`config.mk`:
```
export PLATFORM = asap7
export DESIGN_NAME = hilo_mdu
export DESIGN_NICKNAME = d
export VERILOG_FILES = /design/src/rtl/hilo_mdu_pkg.sv /design/src/rtl/hilo_mdu_step.sv /design/src/rtl/hilo_mdu.sv
export SDC_FILE = /design/constraint.sdc
export NUM_CORES = 1
export LEC_CHECK = 0
export BUFFER_PORTS_ARGS = -buffer_cell BUFx4_ASAP7_75t_R
export CAP_MARGIN = 20
export CELL_PAD_IN_SITES_DETAIL_PLACEMENT = 0
export CELL_PAD_IN_SITES_GLOBAL_PLACEMENT = 1
export CORE_MARGIN = 2.5
export CORE_UTILIZATION = 53
export CORNER = TC
export DETAILED_ROUTE_END_ITERATION = 16
export HOLD_SLACK_MARGIN = 10.0
export PLACE_DENSITY = 0.89
export SYNTH_ARGS = -nofsm -noshare
export SYNTH_HDL_FRONTEND = slang
export SYNTH_SLANG_ARGS = --single-unit
```
`constraint.sdc`:
```
# times in ps, capacitances in fF
create_clock -name clk -period 1520 [get_ports clk]
set_input_delay 76 -clock clk [delete_from_list [all_inputs] [get_ports clk]]
set_output_delay 76 -clock clk [all_outputs]
set_load 5 [all_outputs]
```
`src/rtl/hilo_mdu_pkg.sv`:
```
// Shared definitions for the HI/LO multiply/divide unit: op and state encodings,
// the iteration count and an operand-magnitude helper.
package hilo_mdu_pkg;

  typedef enum logic [1:0] {
    MDU_MULT  = 2'd0,
    MDU_MULTU = 2'd1,
    MDU_DIV   = 2'd2,
    MDU_DIVU  = 2'd3
  } mdu_op_e;

  typedef enum logic [1:0] {
    ST_IDLE = 2'd0,
    ST_CALC = 2'd1,
    ST_DONE = 2'd2
  } mdu_state_e;

  localparam int unsigned MDU_ITERS = 32;
  localparam int unsigned CNT_W     = 5;
  localparam logic [CNT_W-1:0] CNT_LOAD = CNT_W'(MDU_ITERS - 1);

  function automatic logic is_signed_op(input mdu_op_e op);
    return (op == MDU_MULT) || (op == MDU_DIV);
  endfunction

  function automatic logic is_div_op(input mdu_op_e op);
    return (op == MDU_DIV) || (op == MDU_DIVU);
  endfunction

endpackage

```
`src/rtl/hilo_mdu_step.sv`:
```
// One radix-2 iteration on {HI, LO}: shift-add for multiply (LO holds the
// multiplier), restoring shift-subtract for divide (LO holds the quotient).
module mdu_step
  import hilo_mdu_pkg::*;
(
  input  mdu_op_e     op_i,
  input  logic [63:0] acc_i,
  input  logic [31:0] operand_i,
  output logic [63:0] acc_o
);

  logic [32:0] add_sum;
  logic [32:0] shl_rem;
  logic [31:0] trial;

  // The shifted remainder can reach 33 bits; the subtraction only matters when it
  // fits, so its low 32 bits are exact.
  always_comb begin
    add_sum = {1'b0, acc_i[63:32]} + {1'b0, operand_i};
    shl_rem = {acc_i[63:32], acc_i[31]};
    trial   = shl_rem[31:0] - operand_i;
    acc_o   = acc_i;
    if (is_div_op(op_i)) begin
      if (shl_rem >= {1'b0, operand_i}) begin
        acc_o = {trial, acc_i[30:0], 1'b1};
      end else begin
        acc_o = {shl_rem[31:0], acc_i[30:0], 1'b0};
      end
    end else if (acc_i[0]) begin
      acc_o = {add_sum, acc_i[31:1]};
    end else begin
      acc_o = {1'b0, acc_i[63:1]};
    end
  end

endmodule

```
`src/rtl/hilo_mdu.sv`:
```
// Iterative 32-cycle MULT/MULTU/DIV/DIVU unit writing {HI, LO} with a one-cycle
// strobe; works on magnitudes and restores signs when leaving CALC.
module hilo_mdu
  import hilo_mdu_pkg::*;
(
  input  logic        clk,
  input  logic        rst,
  input  logic        start,
  input  logic [1:0]  op,
  input  logic [31:0] src_a,
  input  logic [31:0] src_b,
  input  logic        flush,
  output logic        busy,
  output logic        RFWr,
  output logic        MDIV,
  output logic [63:0] WData
);

  mdu_state_e       state_q, state_d;
  mdu_op_e          op_q;
  logic [63:0]      acc_q;
  logic [31:0]      operand_q;
  logic             neg_a_q, neg_b_q;
  logic [CNT_W-1:0] cnt_q;
  logic [63:0]      wdata_q;

  mdu_op_e          start_op;
  logic             start_neg_a, start_neg_b;
  logic [31:0]      start_mag_a, start_mag_b;
  logic [63:0]      step_acc;
  logic [63:0]      result_d;
  logic [31:0]      quo_fix, rem_fix;

  mdu_step u_step (
    .op_i      (op_q),
    .acc_i     (acc_q),
    .operand_i (operand_q),
    .acc_o     (step_acc)
  );

  always_ff @(posedge clk) begin
    if (rst) begin
      state_q <= ST_IDLE;
    end else begin
      state_q <= state_d;
    end
  end

  always_comb begin
    state_d = state_q;
    unique case (state_q)
      ST_IDLE: if (start) state_d = ST_CALC;
      ST_CALC: begin
        if (flush) begin
          state_d = ST_IDLE;
        end else if (cnt_q == '0) begin
          state_d = ST_DONE;
        end
      end
      ST_DONE: state_d = ST_IDLE;
      default: state_d = ST_IDLE;
    endcase
  end

  always_comb begin
    busy  = (state_q != ST_IDLE);
    RFWr  = (state_q == ST_DONE);
    MDIV  = (state_q == ST_DONE);
    WData = wdata_q;
  end

  always_comb begin
    start_op    = mdu_op_e'(op);
    start_neg_a = is_signed_op(start_op) & src_a[31];
    start_neg_b = is_signed_op(start_op) & src_b[31];
    start_mag_a = start_neg_a ? (32'd0 - src_a) : src_a;
    start_mag_b = start_neg_b ? (32'd0 - src_b) : src_b;
  end

  // A zero divisor leaves the dividend magnitude in HI, so the usual remainder
  // sign restore already yields src_a; only LO needs the all-ones override.
  always_comb begin
    quo_fix  = step_acc[31:0];
    rem_fix  = step_acc[63:32];
    result_d = step_acc;
    if (is_div_op(op_q)) begin
      quo_fix = (neg_a_q ^ neg_b_q) ? (32'd0 - step_acc[31:0]) : step_acc[31:0];
      rem_fix = neg_a_q ? (32'd0 - step_acc[63:32]) : step_acc[63:32];
      if (operand_q == '0) begin
        quo_fix = '1;
      end
      result_d = {rem_fix, quo_fix};
    end else if (neg_a_q ^ neg_b_q) begin
      result_d = 64'd0 - step_acc;
    end
  end

  always_ff @(posedge clk) begin
    if (rst) begin
      op_q      <= MDU_MULT;
      acc_q     <= '0;
      operand_q <= '0;
      neg_a_q   <= 1'b0;
      neg_b_q   <= 1'b0;
      cnt_q     <= '0;
      wdata_q   <= '0;
    end else if (state_q == ST_IDLE && start) begin
      op_q    <= start_op;
      neg_a_q <= start_neg_a;
      neg_b_q <= start_neg_b;
      cnt_q   <= CNT_LOAD;
      if (is_div_op(start_op)) begin
        acc_q     <= {32'd0, start_mag_a};
        operand_q <= start_mag_b;
      end else begin
        acc_q     <= {32'd0, start_mag_b};
        operand_q <= start_mag_a;
      end
    end else if (state_q == ST_CALC && !flush) begin
      acc_q <= step_acc;
      if (cnt_q == '0) begin
        wdata_q <= result_d;
      end else begin
        cnt_q <= cnt_q - 1'b1;
      end
    end
  end

endmodule

```
# Yosys cells after proc, flatten, opt, wreduce, memory -nomap -nowiden

Index checks and enable logic that the tools add are counted.

Output and inout port bits: 67
Word-level logic and storage cells: 66
Flip-flop bits (word level): 171
Bits of input ports: 70

Magnitude comparators: 1
Add/subtract/negate cells: 8
Bitwise operators: 4
Reduce and logical (&&, ||, !) cells: 15
Mux-type cells: 21
Equal/unequal tests: 9

Operators by type and width:

| operator                                          | count |
|---|---|
| two-way mux 64 bit                                | 7 |
| two-way mux 32 bit                                | 7 |
| subtractor 1 x 32 -> 32 bit, first input constant | 4 |
| subtractor 1 x 64 -> 64 bit, first input constant | 1 |
| adder 32 x 32 -> 33 bit                           | 1 |
| greater-or-equal comparator 33 x 32 -> 1 bit      | 1 |
| logical NOT 32 bit                                | 1 |
| subtractor 32 bit                                 | 1 |
| two-way mux 5 bit                                 | 3 |
| == test 2 bit, second input constant              | 5 |
| two-way mux 2 bit                                 | 3 |
| logical NOT 5 bit                                 | 1 |
| subtractor 5 x 1 -> 5 bit, second input constant  | 1 |
| logical NOT 2 bit                                 | 2 |
| one-hot mux 2 bit (2 select lines)                | 1 |
| AND reduction 2 bit                               | 2 |
| nonzero test 2 bit                                | 2 |
| logical OR 1 bit                                  | 3 |
| != test 3 bit, second input constant              | 1 |
| AND reduction 3 bit                               | 1 |
| bitwise AND 1 bit                                 | 2 |
| == test 2 x 1 -> 1 bit, second input constant     | 1 |
| logical AND 1 bit                                 | 2 |
| != test 2 x 1 -> 1 bit, second input constant     | 1 |
| 4 further kinds                                   | 4 |

# Logic depth before layout (Yosys ltp)

Gate-level depths: netlist (run 1).

Depth after elaboration: 7
Gate-level depth with buffers: 19
Mapped depth without buffers: 16

# Hierarchy

Synthesis (run 1) repeated with hierarchy kept, for this count alone.

Cells, all modules: 2,471
Area, all modules: 289.369 sq um

By module, submodules not included:

| module   | area an instance (sq um) | sequential area each (sq um) | cells each | instances |
|---|---|---|---|---|
| hilo_mdu | 171.577                  | 49.864                       | 1,393      | 1 |
| mdu_step | 117.792                  | 0.000                        | 1,078      | 1 |

# Least setup slack after synthesis (run 1)

OpenSTA, ideal clock, no wires.

Path type: input to register
From: in src_a[4]
To: reg acc_q[30]
Arrival time: 605.0 ps
Library setup time: 20.7 ps
Data required time: 1,499.3 ps
Setup slack: 894.3 ps
Path buffers: 0
Cell stages on the path: 14
Path through: OR5x1 OR5x1 OR3x1 OR4x1 OR5x1 OR4x1 OR3x1 OR3x1 OR4x1 AND2x2 XNOR2x1 OA222x2 OA21x2 NOR2x1

Longest elaborated chain between the ends: 4

Ends and longest elaborated chain:

| what                        | RTL line        | RTL |
|---|---|---|
| start: declaration          | hilo_mdu.sv:10  | `input logic [31:0] src_a,` |
| subtractor 1 x 32 -> 32 bit | hilo_mdu.sv:76  | `start_mag_a = start_neg_a ? (32'd0 - src_a) : src_a;` |
| two-way mux 32 bit          | hilo_mdu.sv:76  |  |
| two-way mux 32 bit          | hilo_mdu.sv:112 | `if (is_div_op(start_op)) begin` |
| two-way mux 64 bit          | hilo_mdu.sv:107 | `end else if (state_q == ST_IDLE && start) begin` |
| end signal: assignment      | hilo_mdu.sv:113 | `acc_q <= {32'd0, start_mag_a};` |
| end signal: assignment      | hilo_mdu.sv:116 | `acc_q <= {32'd0, start_mag_b};` |
| end signal: assignment      | hilo_mdu.sv:120 | `acc_q <= step_acc;` |
| end: declaration            | hilo_mdu.sv:21  | `logic [63:0] acc_q;` |

Every way passes these cells.
A chain may end at the register's enable or synchronous reset.

# Final worst setup path (run 1)

From: reg op_q[1]
To: reg wdata_q[57] (netlist: WData[57])

Longest elaborated chain between the ends: 6
Elaborated cells on any way between the ends: 9
Those cells by class: add/sub: 2; eq/ne: 2; mux: 4; reduce/logical: 1

Ends and longest elaborated chain:

| what                                                                       | RTL line                       | RTL |
|---|---|---|
| start: declaration                                                         | hilo_mdu.sv:20                 | `mdu_op_e op_q;` |
| start signal: assignment                                                   | hilo_mdu.sv:108                | `op_q <= start_op;` |
| == test 2 bit                                                              | hilo_mdu_pkg.sv:27             | `return (op == MDU_DIV) \|\| (op == MDU_DIVU);` |
| logical OR 1 bit (*)                                                       | hilo_mdu_pkg.sv:27             |  |
| two-way mux 64 bit                                                         | hilo_mdu_step.sv:23            | `if (is_div_op(op_i)) begin` |
| subtractor 1 x 64 -> 64 bit or subtractor 1 x 32 -> 32 bit (tied branches) | hilo_mdu.sv:94, hilo_mdu.sv:88 |  |
| two-way mux 64 bit or two-way mux 32 bit (tied branches)                   | hilo_mdu.sv:93, hilo_mdu.sv:88 |  |
| two-way mux 64 bit (*)                                                     | hilo_mdu.sv:86                 | `if (is_div_op(op_q)) begin` |
| end signal: assignment                                                     | hilo_mdu.sv:122                | `wdata_q <= result_d;` |
| end: declaration                                                           | hilo_mdu.sv:25                 | `logic [63:0] wdata_q;` |

Mark *: on every way between the ends. The rest lies on a longest branch, timed or not.

==> flow_summary_export.csv, run 1 <==
group,metric,value,unit
die,die-area,777,um2
yosys,avgSynthCellArea,0.118,um2
worst_setup_path,crit_path_max_fanout,63,
place,routabilityCongestion,0.623,
drt,antenna_left,0,
worst_setup_path,crit_type,"reg2reg",
timing,rsz0062_at_grt,"false",
power,vdd_ir_drop_max,1210,uV
timing,whs,47.0,ps
timing,hold_viol_final,0,
run,cap_violations,0,
yosys,ys.flop_type,"DFFHQNx1",
yosys,syn_inst,2354,
drt,drt-pass1-iter-count,4,
timing,fin_crit,796,ps
cts,clock_latency,87,ps
finish,final_common_cell,"AND2x2",
cts,cts_sinks,170,
timing,clock_skew,11.6,ps
finish,fillers,2709,
worst_setup_path,worst_r2r_path_depth,13,
power,pwr_density_cell,1960,mW/mm2
power,p_total,0.572,mW
timing,timing.fmax,1260,MHz
worst_setup_path,rr_endpoint,"WData[57]$_SDFFE_PP0P_",
finish,stdcell_area,292,um2
place,place_inst,2485,
finish,layout-drive-gt1-share,42.6,%
drt,route.detailed.drc,0,
drt,routedWlPerCell,3.13,um
place,place_area,284,um2
timing,fin_crit_sh,52.4,%
timing,finalWorstSetupSlack,724,ps
finish,final-seq-area,49.6,um2
die,fp.dieW,27.9,um
cts,cts_setup_buffers,0,
die,initial_core_util,54.3,%
yosys,synth_nets,2426,
drt,drt-total-wl,7870,um
finish,syn_to_final_growth,5.24,%
cts,cts-root-buf,"BUFx8",
cts,cts_hold_buffers,0,
yosys,async_flop_share,0,%
finish,fin_cells,2515,
worst_setup_path,crit_path_end_kind,"flop",
finish,num_antenna_cells,0,
die,ioPinCount,137,
cts,cts_tree,"done",
die,core_area,511,um2
cts,clk_pin_slew,14,ps
die,rows,83,
global_routing,grt_overflow,0,
yosys,synth-seq-cells,170,
cts,cts.htree.levels,4,
drt,viasPerCell,9.22,
worst_setup_path,reg2reg_setup_slack,724,ps
global_routing,grt_usage,11.8,%
power,p_leak,274,nW
yosys,ys_types,47,
worst_setup_path,worstSetupStartpointType,"flop",
cts,cts_made_buffers,17,
place,dp_hpwl,6010,um
place,portBuffers,136,
yosys,syn_area,277,um2
timing,relSlewSlack,17.1,%
global_routing,grt_pass1_vias,20000,
min_path,min_path_type,"in2reg",
finish,fin_nets,2410,
drt,drtIter0Drc,637,
cts,clk_path_buf_depth,2,
drt,vias,23200,
min_path,whs_path_depth,2,
finish,fin_util,57.1,%
timing,final-setup-viol-count,0,
global_routing,grt_max_degree,78,
yosys,yosys_warnings,1,
worst_setup_path,crit_required,1592,ps
worst_setup_path,crit_arrival,868,ps
finish,layout_common_cells,"AND2x2 (226), INVx1 (185), DFFHQNx1 (168)",
worst_setup_path,crit_start,"op_q[1]$_SDFFE_PP0P_",
worst_setup_path,r2r_start,"op_q[1]$_SDFFE_PP0P_",
die,die_h,27.9,um
global_routing,grt_pass1_wl,11500,um
yosys,synth_seq_area_share,17.9,%
worst_setup_path,endpoint,"WData[57]$_SDFFE_PP0P_",
place,dp_slack,757,ps
run_status,status,"completed",
cts,cts_resized,0,
timing,tightest_slew,265,ps
timing,fin_setup_tns,0,ps
finish,multi_input_area,206,um2
timing,slew_violations,0,
[flip-flops by register name, summed over array words and instances, names as in the netlist]
signal	count
WData	64
state_q	2
cnt_q	5
neg_b_q	1
operand_q	32
neg_a_q	1
acc_q	64
op_q	1
[how the worst min path moves through the flow]
stage,start,end
after floorplan,WData[32]$_SDFFE_PP0P_,WData[32]$_SDFFE_PP0P_
final,rst,cnt_q[4]$_SDFFE_PP0P_
after detailed placement,WData[32]$_SDFFE_PP0P_,WData[32]$_SDFFE_PP0P_
after global routing,src_b[17],acc_q[17]$_SDFFE_PP0P_
after CTS,src_b[17],acc_q[17]$_SDFFE_PP0P_
after global placement,WData[32]$_SDFFE_PP0P_,WData[32]$_SDFFE_PP0P_
[cell type report]
cell class / count / area share [%]
Timing Repair Buffer: 152 / 5.24
Sequential cell: 170 / 17.0
Clock buffer: 26 / 2.63
Clock inverter: 4 / 0.145
Tap cell: 166 / 1.66
Inverter: 188 / 2.84
Multi-Input combinational cell: 1809 / 70.5
[logic make-up (layout without fill, tap and decap cells)]
logic type,after synthesis,in the layout,synth area share (%)
flops,170,170,17.9
xor+xnor,222,222,12.9
fa+ha+maj,33,33,1.61
simple gates,838,838,27.9
compound gates,716,716,31.8
buf+inv,375,370,7.95
[critical path, cell delays in order, from the launching register on]
cell	delay [ps]
DFFHQNx3	139
INVx3	114
BUFx3	87
AO32x1	53
AND3x1	37
AND3x1	33
AND3x1	38
AND5x1	45
AO21x1	31
OA211x2	30
AO221x1	42
OA21x2	31
XNOR2x2	34
OA211x2	31
[layer usage]
| metal | vias up | wire, um | GRT usage (%) |
|---|---|---|---|
| M2 | 12600 | 2740 | 26.5 |
| M1 | 8421 | - | - |
| M3 | 1903 | 3780 | 23.8 |
| M6 | 4 | 11 | 0.0157 |
| M4 | 214 | 1090 | 3.96 |
| M5 | 11 | 229 | 2.71 |
| M7 | - | 12 | 0.145 |
[where the power goes]
part           internal, mW  total (mW)  switching, mW
clock network         0.110       0.170         0.0605
registers             0.144       0.161         0.0167
logic                 0.122       0.242          0.120
[synth_stat cells, drive strengths merged, types with 6 or more instances]
cell	instances	area share, %
AO211	6	0.50
OR5	9	0.38
OA211	105	4.4
OR4	32	1.2
OA21	108	4.0
OA222	16	1.0
AND5	16	0.67
AO221	67	3.5
DFFHQN	170	18
MAJ	31	1.5
NAND2	127	4.0
OR2	60	1.9
AO32	24	1.0
NOR3	12	0.69
AND2	227	7.2
BUF	187	5.0
AO222	9	0.57
NAND3	14	0.81
OA22	15	0.79
OR3	80	2.5
AOI221	9	0.66
AND3	97	3.1
AOI21	33	1.4
AND4	67	2.5
NOR2	97	3.1
AO31	7	0.59
AO22	30	1.4
AOI211	41	2.6
OAI21	33	1.4
XNOR2	154	8.9
OAI22	38	2.0
AO21	161	5.1
XOR2	68	3.9
INV	188	3.0
Note: power is estimated with default switching activity, not from simulation.
==> run 2: changes to the inputs <==
CORE_UTILIZATION = 49   (was 53)
PLACE_DENSITY = 0.83   (was 0.89)
clock period = 798 ps   (was 1520 ps; I/O delays follow)
==> run 2 against run 1 <==
  * Register-to-register slack lost 650 ps
  * Sequential power is 84% higher
  * Fmax rose by 9.9%
  * Setup slack lost 650 ps
  * Highest routed layer is now M6
  * Clock power up 64%
  * Sequential cell count stayed put
  * Via count grew 1.2%
  * Global-route usage decreased by 0.33 points
  * Non-clock buffer count is 44 higher
  * Combinational power increased by 96%
  * Count of clock-buffer cells in the layout shrank 3
  * Critical endpoint is now WData[45]$_SDFFE_PP0P_
==> flow_summary_export.csv, run 2 (synthesis gave the netlist of run 1 again) <==
group,metric,value,unit
min_path,hold_path_end,"operand_q[30]$_SDFFE_PP0P_",
worst_setup_path,reg2reg_setup_slack,74,ps
global_routing,grt_pass1_vias,20000,
timing,fin_crit_sh,90.8,%
cts,clock_latency,87,ps
worst_setup_path,r2r_start,"acc_q[46]$_SDFFE_PP0P_",
die,ioPinCount,137,
worst_setup_path,max_stage_delay,94,ps
die,core_area,557,um2
die,fp.dieW,28.8,um
global_routing,grt_overflow,0,
timing,slew_violations,0,
min_path,hp-start,"src_a[30]",
drt,route.detailed.drc,0,
die,die-area,829,um2
cts,cts_sinks,170,
power,p_leak,278,nW
drt,drt-pass1-iter-count,6,
timing,hold_viol_final,0,
power,pwr_density_cell,3570,mW/mm2
timing,fin_crit,724,ps
worst_setup_path,worstPathCellList,"XNOR2x2 -> AND4x1 -> AND3x2 -> AND5x1 -> AOI21x1 -> AND2x4 -> NAND2x1 -> AOI221x1 -> AND4x1 -> AND2x2 -> AO221x1 -> OA21x2 -> XOR2x2 -> OA211x2",
global_routing,grt_max_degree,77,
finish,layout-drive-gt1-share,43.7,%
place,routabilityCongestion,0.641,
worst_setup_path,rr_endpoint,"WData[45]$_SDFFE_PP0P_",
worst_setup_path,crit_family,"simple AND/OR/NAND/NOR gates",
cts,cts-root-buf,"BUFx8",
place,dp_hpwl,6340,um
worst_setup_path,worst_r2r_path_depth,14,
timing,clock_skew,8.75,ps
timing,timing.fmax,1380,MHz
drt,routedWlPerCell,3.19,um
min_path,min_path_type,"in2reg",
cts,cts_made_buffers,17,
finish,num_antenna_cells,0,
place,portBuffers,136,
drt,drt-total-wl,8190,um
drt,viasPerCell,9.13,
cts,clk_path_buf_depth,2,
worst_setup_path,crit_slowest_cell,"DFFHQNx1",
run,cap_violations,0,
drt,drtIter0Drc,764,
finish,syn_to_final_growth,6.27,%
worst_setup_path,crit_path_end_kind,"flop",
timing,fin_setup_tns,0,ps
die,rows,87,
worst_setup_path,crit_arrival,793,ps
cts,cts_tree,"done",
cts,cts.htree.levels,4,
global_routing,grt_usage,11.5,%
worst_setup_path,worstSetupStartpointType,"flop",
timing,whs,16.2,ps
worst_setup_path,critPathBufInv,0,
run_status,status,"completed",
cts,clk_pin_slew,14,ps
timing,tightest_slew,225,ps
finish,layout_common_cells,"AND2x2 (226), INVx1 (185), DFFHQNx1 (168)",
timing,final-setup-viol-count,0,
die,initial_core_util,49.8,%
worst_setup_path,crit_required,867,ps
global_routing,grt_pass1_wl,11900,um
finish,final_common_cell,"AND2x2",
drt,vias,23500,
worst_setup_path,crit_type,"reg2reg",
die,die_h,28.8,um
cts,cts_resized,0,
min_path,whs_path_depth,4,
finish,fin_nets,2454,
worst_setup_path,crit_path_max_fanout,33,
drt,antenna_left,0,
timing,rsz0062_at_grt,"false",
worst_setup_path,crit_top_cell,"AND4x1",
timing,relSlewSlack,29.7,%
power,vdd_ir_drop_max,2150,uV
run 2: cell count changes in the layout (fill, tap and decap cells not counted), sizes merged:
cell / previous run / this run
BUF: 178 / 219
CKINVDC: 0 / 1
INV: 192 / 196
run 2: worst max path at each step:
stage / from / depth (start not counted) / slack [ps] / endpoint
after global routing: acc_q[46]$_SDFFE_PP0P_ / 14 / 62 / WData[45]$_SDFFE_PP0P_
after detailed placement: acc_q[46]$_SDFFE_PP0P_ / 14 / 87 / WData[61]$_SDFFE_PP0P_
after CTS: acc_q[46]$_SDFFE_PP0P_ / 14 / 86 / WData[57]$_SDFFE_PP0P_
after global placement: acc_q[46]$_SDFFE_PP0P_ / 14 / 102 / WData[53]$_SDFFE_PP0P_
final: acc_q[46]$_SDFFE_PP0P_ / 14 / 74 / WData[45]$_SDFFE_PP0P_
after floorplan: acc_q[59]$_SDFFE_PP0P_ / 18 / 191 / WData[59]$_SDFFE_PP0P_
run 2: cell type report:
cell class,count,area [um2]
clock buffers,23,5.96
clock inverters,9,0.991
fillers,2958,262
inverters,188,8.28
multi-input cells,1809,206
flip-flops and latches,170,49.6
well taps,174,5.07
repair buffers,196,19.1
run 2: worst register-to-register path, stage delays in order (launching register included):
cell and delay [ps]:
DFFHQNx1 94, XNOR2x2 50, AND4x1 48, AND3x2 46, AND5x1 46, AOI21x1 22, AND2x4 48, NAND2x1 62
AOI221x1 69, AND4x1 51, AND2x2 33, AO221x1 52, OA21x2 31, XOR2x2 33, OA211x2 25
run 2: what timing repair did:
item / in CTS / in global routing
endpoints found under the hold margin: 12 / 0
setup endpoints to repair: 0 / 0
setup buffers: 0 / 0
hold buffers: 12 / 0
run 2: layer usage:
metal / wire length [um] / share of wire [%] / vias to the layer above / track usage, %
M7: 0 / 0 / - / 0
M6: 3 / 0.037 / 0 / 0
M5: 235 / 2.9 / 8 / 2.72
M4: 996 / 12 / 211 / 3.19
M3: 4000 / 49 / 1778 / 23.3
M2: 2960 / 36 / 13000 / 26.1
M1: - / - / 8510 / -
run 2: metrics by stage:
stage / util [%] / cell area, um2 / setup WS (ps) / total power [mW] / std cells
global route: 52.9 / 295 / 61.5 / 1.07 / 2569
finish: 52.9 / 295 / 73.6 / 1.05 / 2569
floorplan: - / 277 / 191 / 0.703 / 2354
global placement: 51.5 / 287 / 102 / 0.769 / 2525
detailed placement: 51.5 / 287 / 87.0 / 0.771 / 2525
CTS: 52.9 / 295 / 85.6 / 1.05 / 2569
run 2: power breakdown:
group / leakage, nW / switching, mW / internal (mW)
clock: 10.1 / 0.119 / 0.160
sequential: 37.9 / 0.0228 / 0.274
combinational: 230 / 0.240 / 0.235
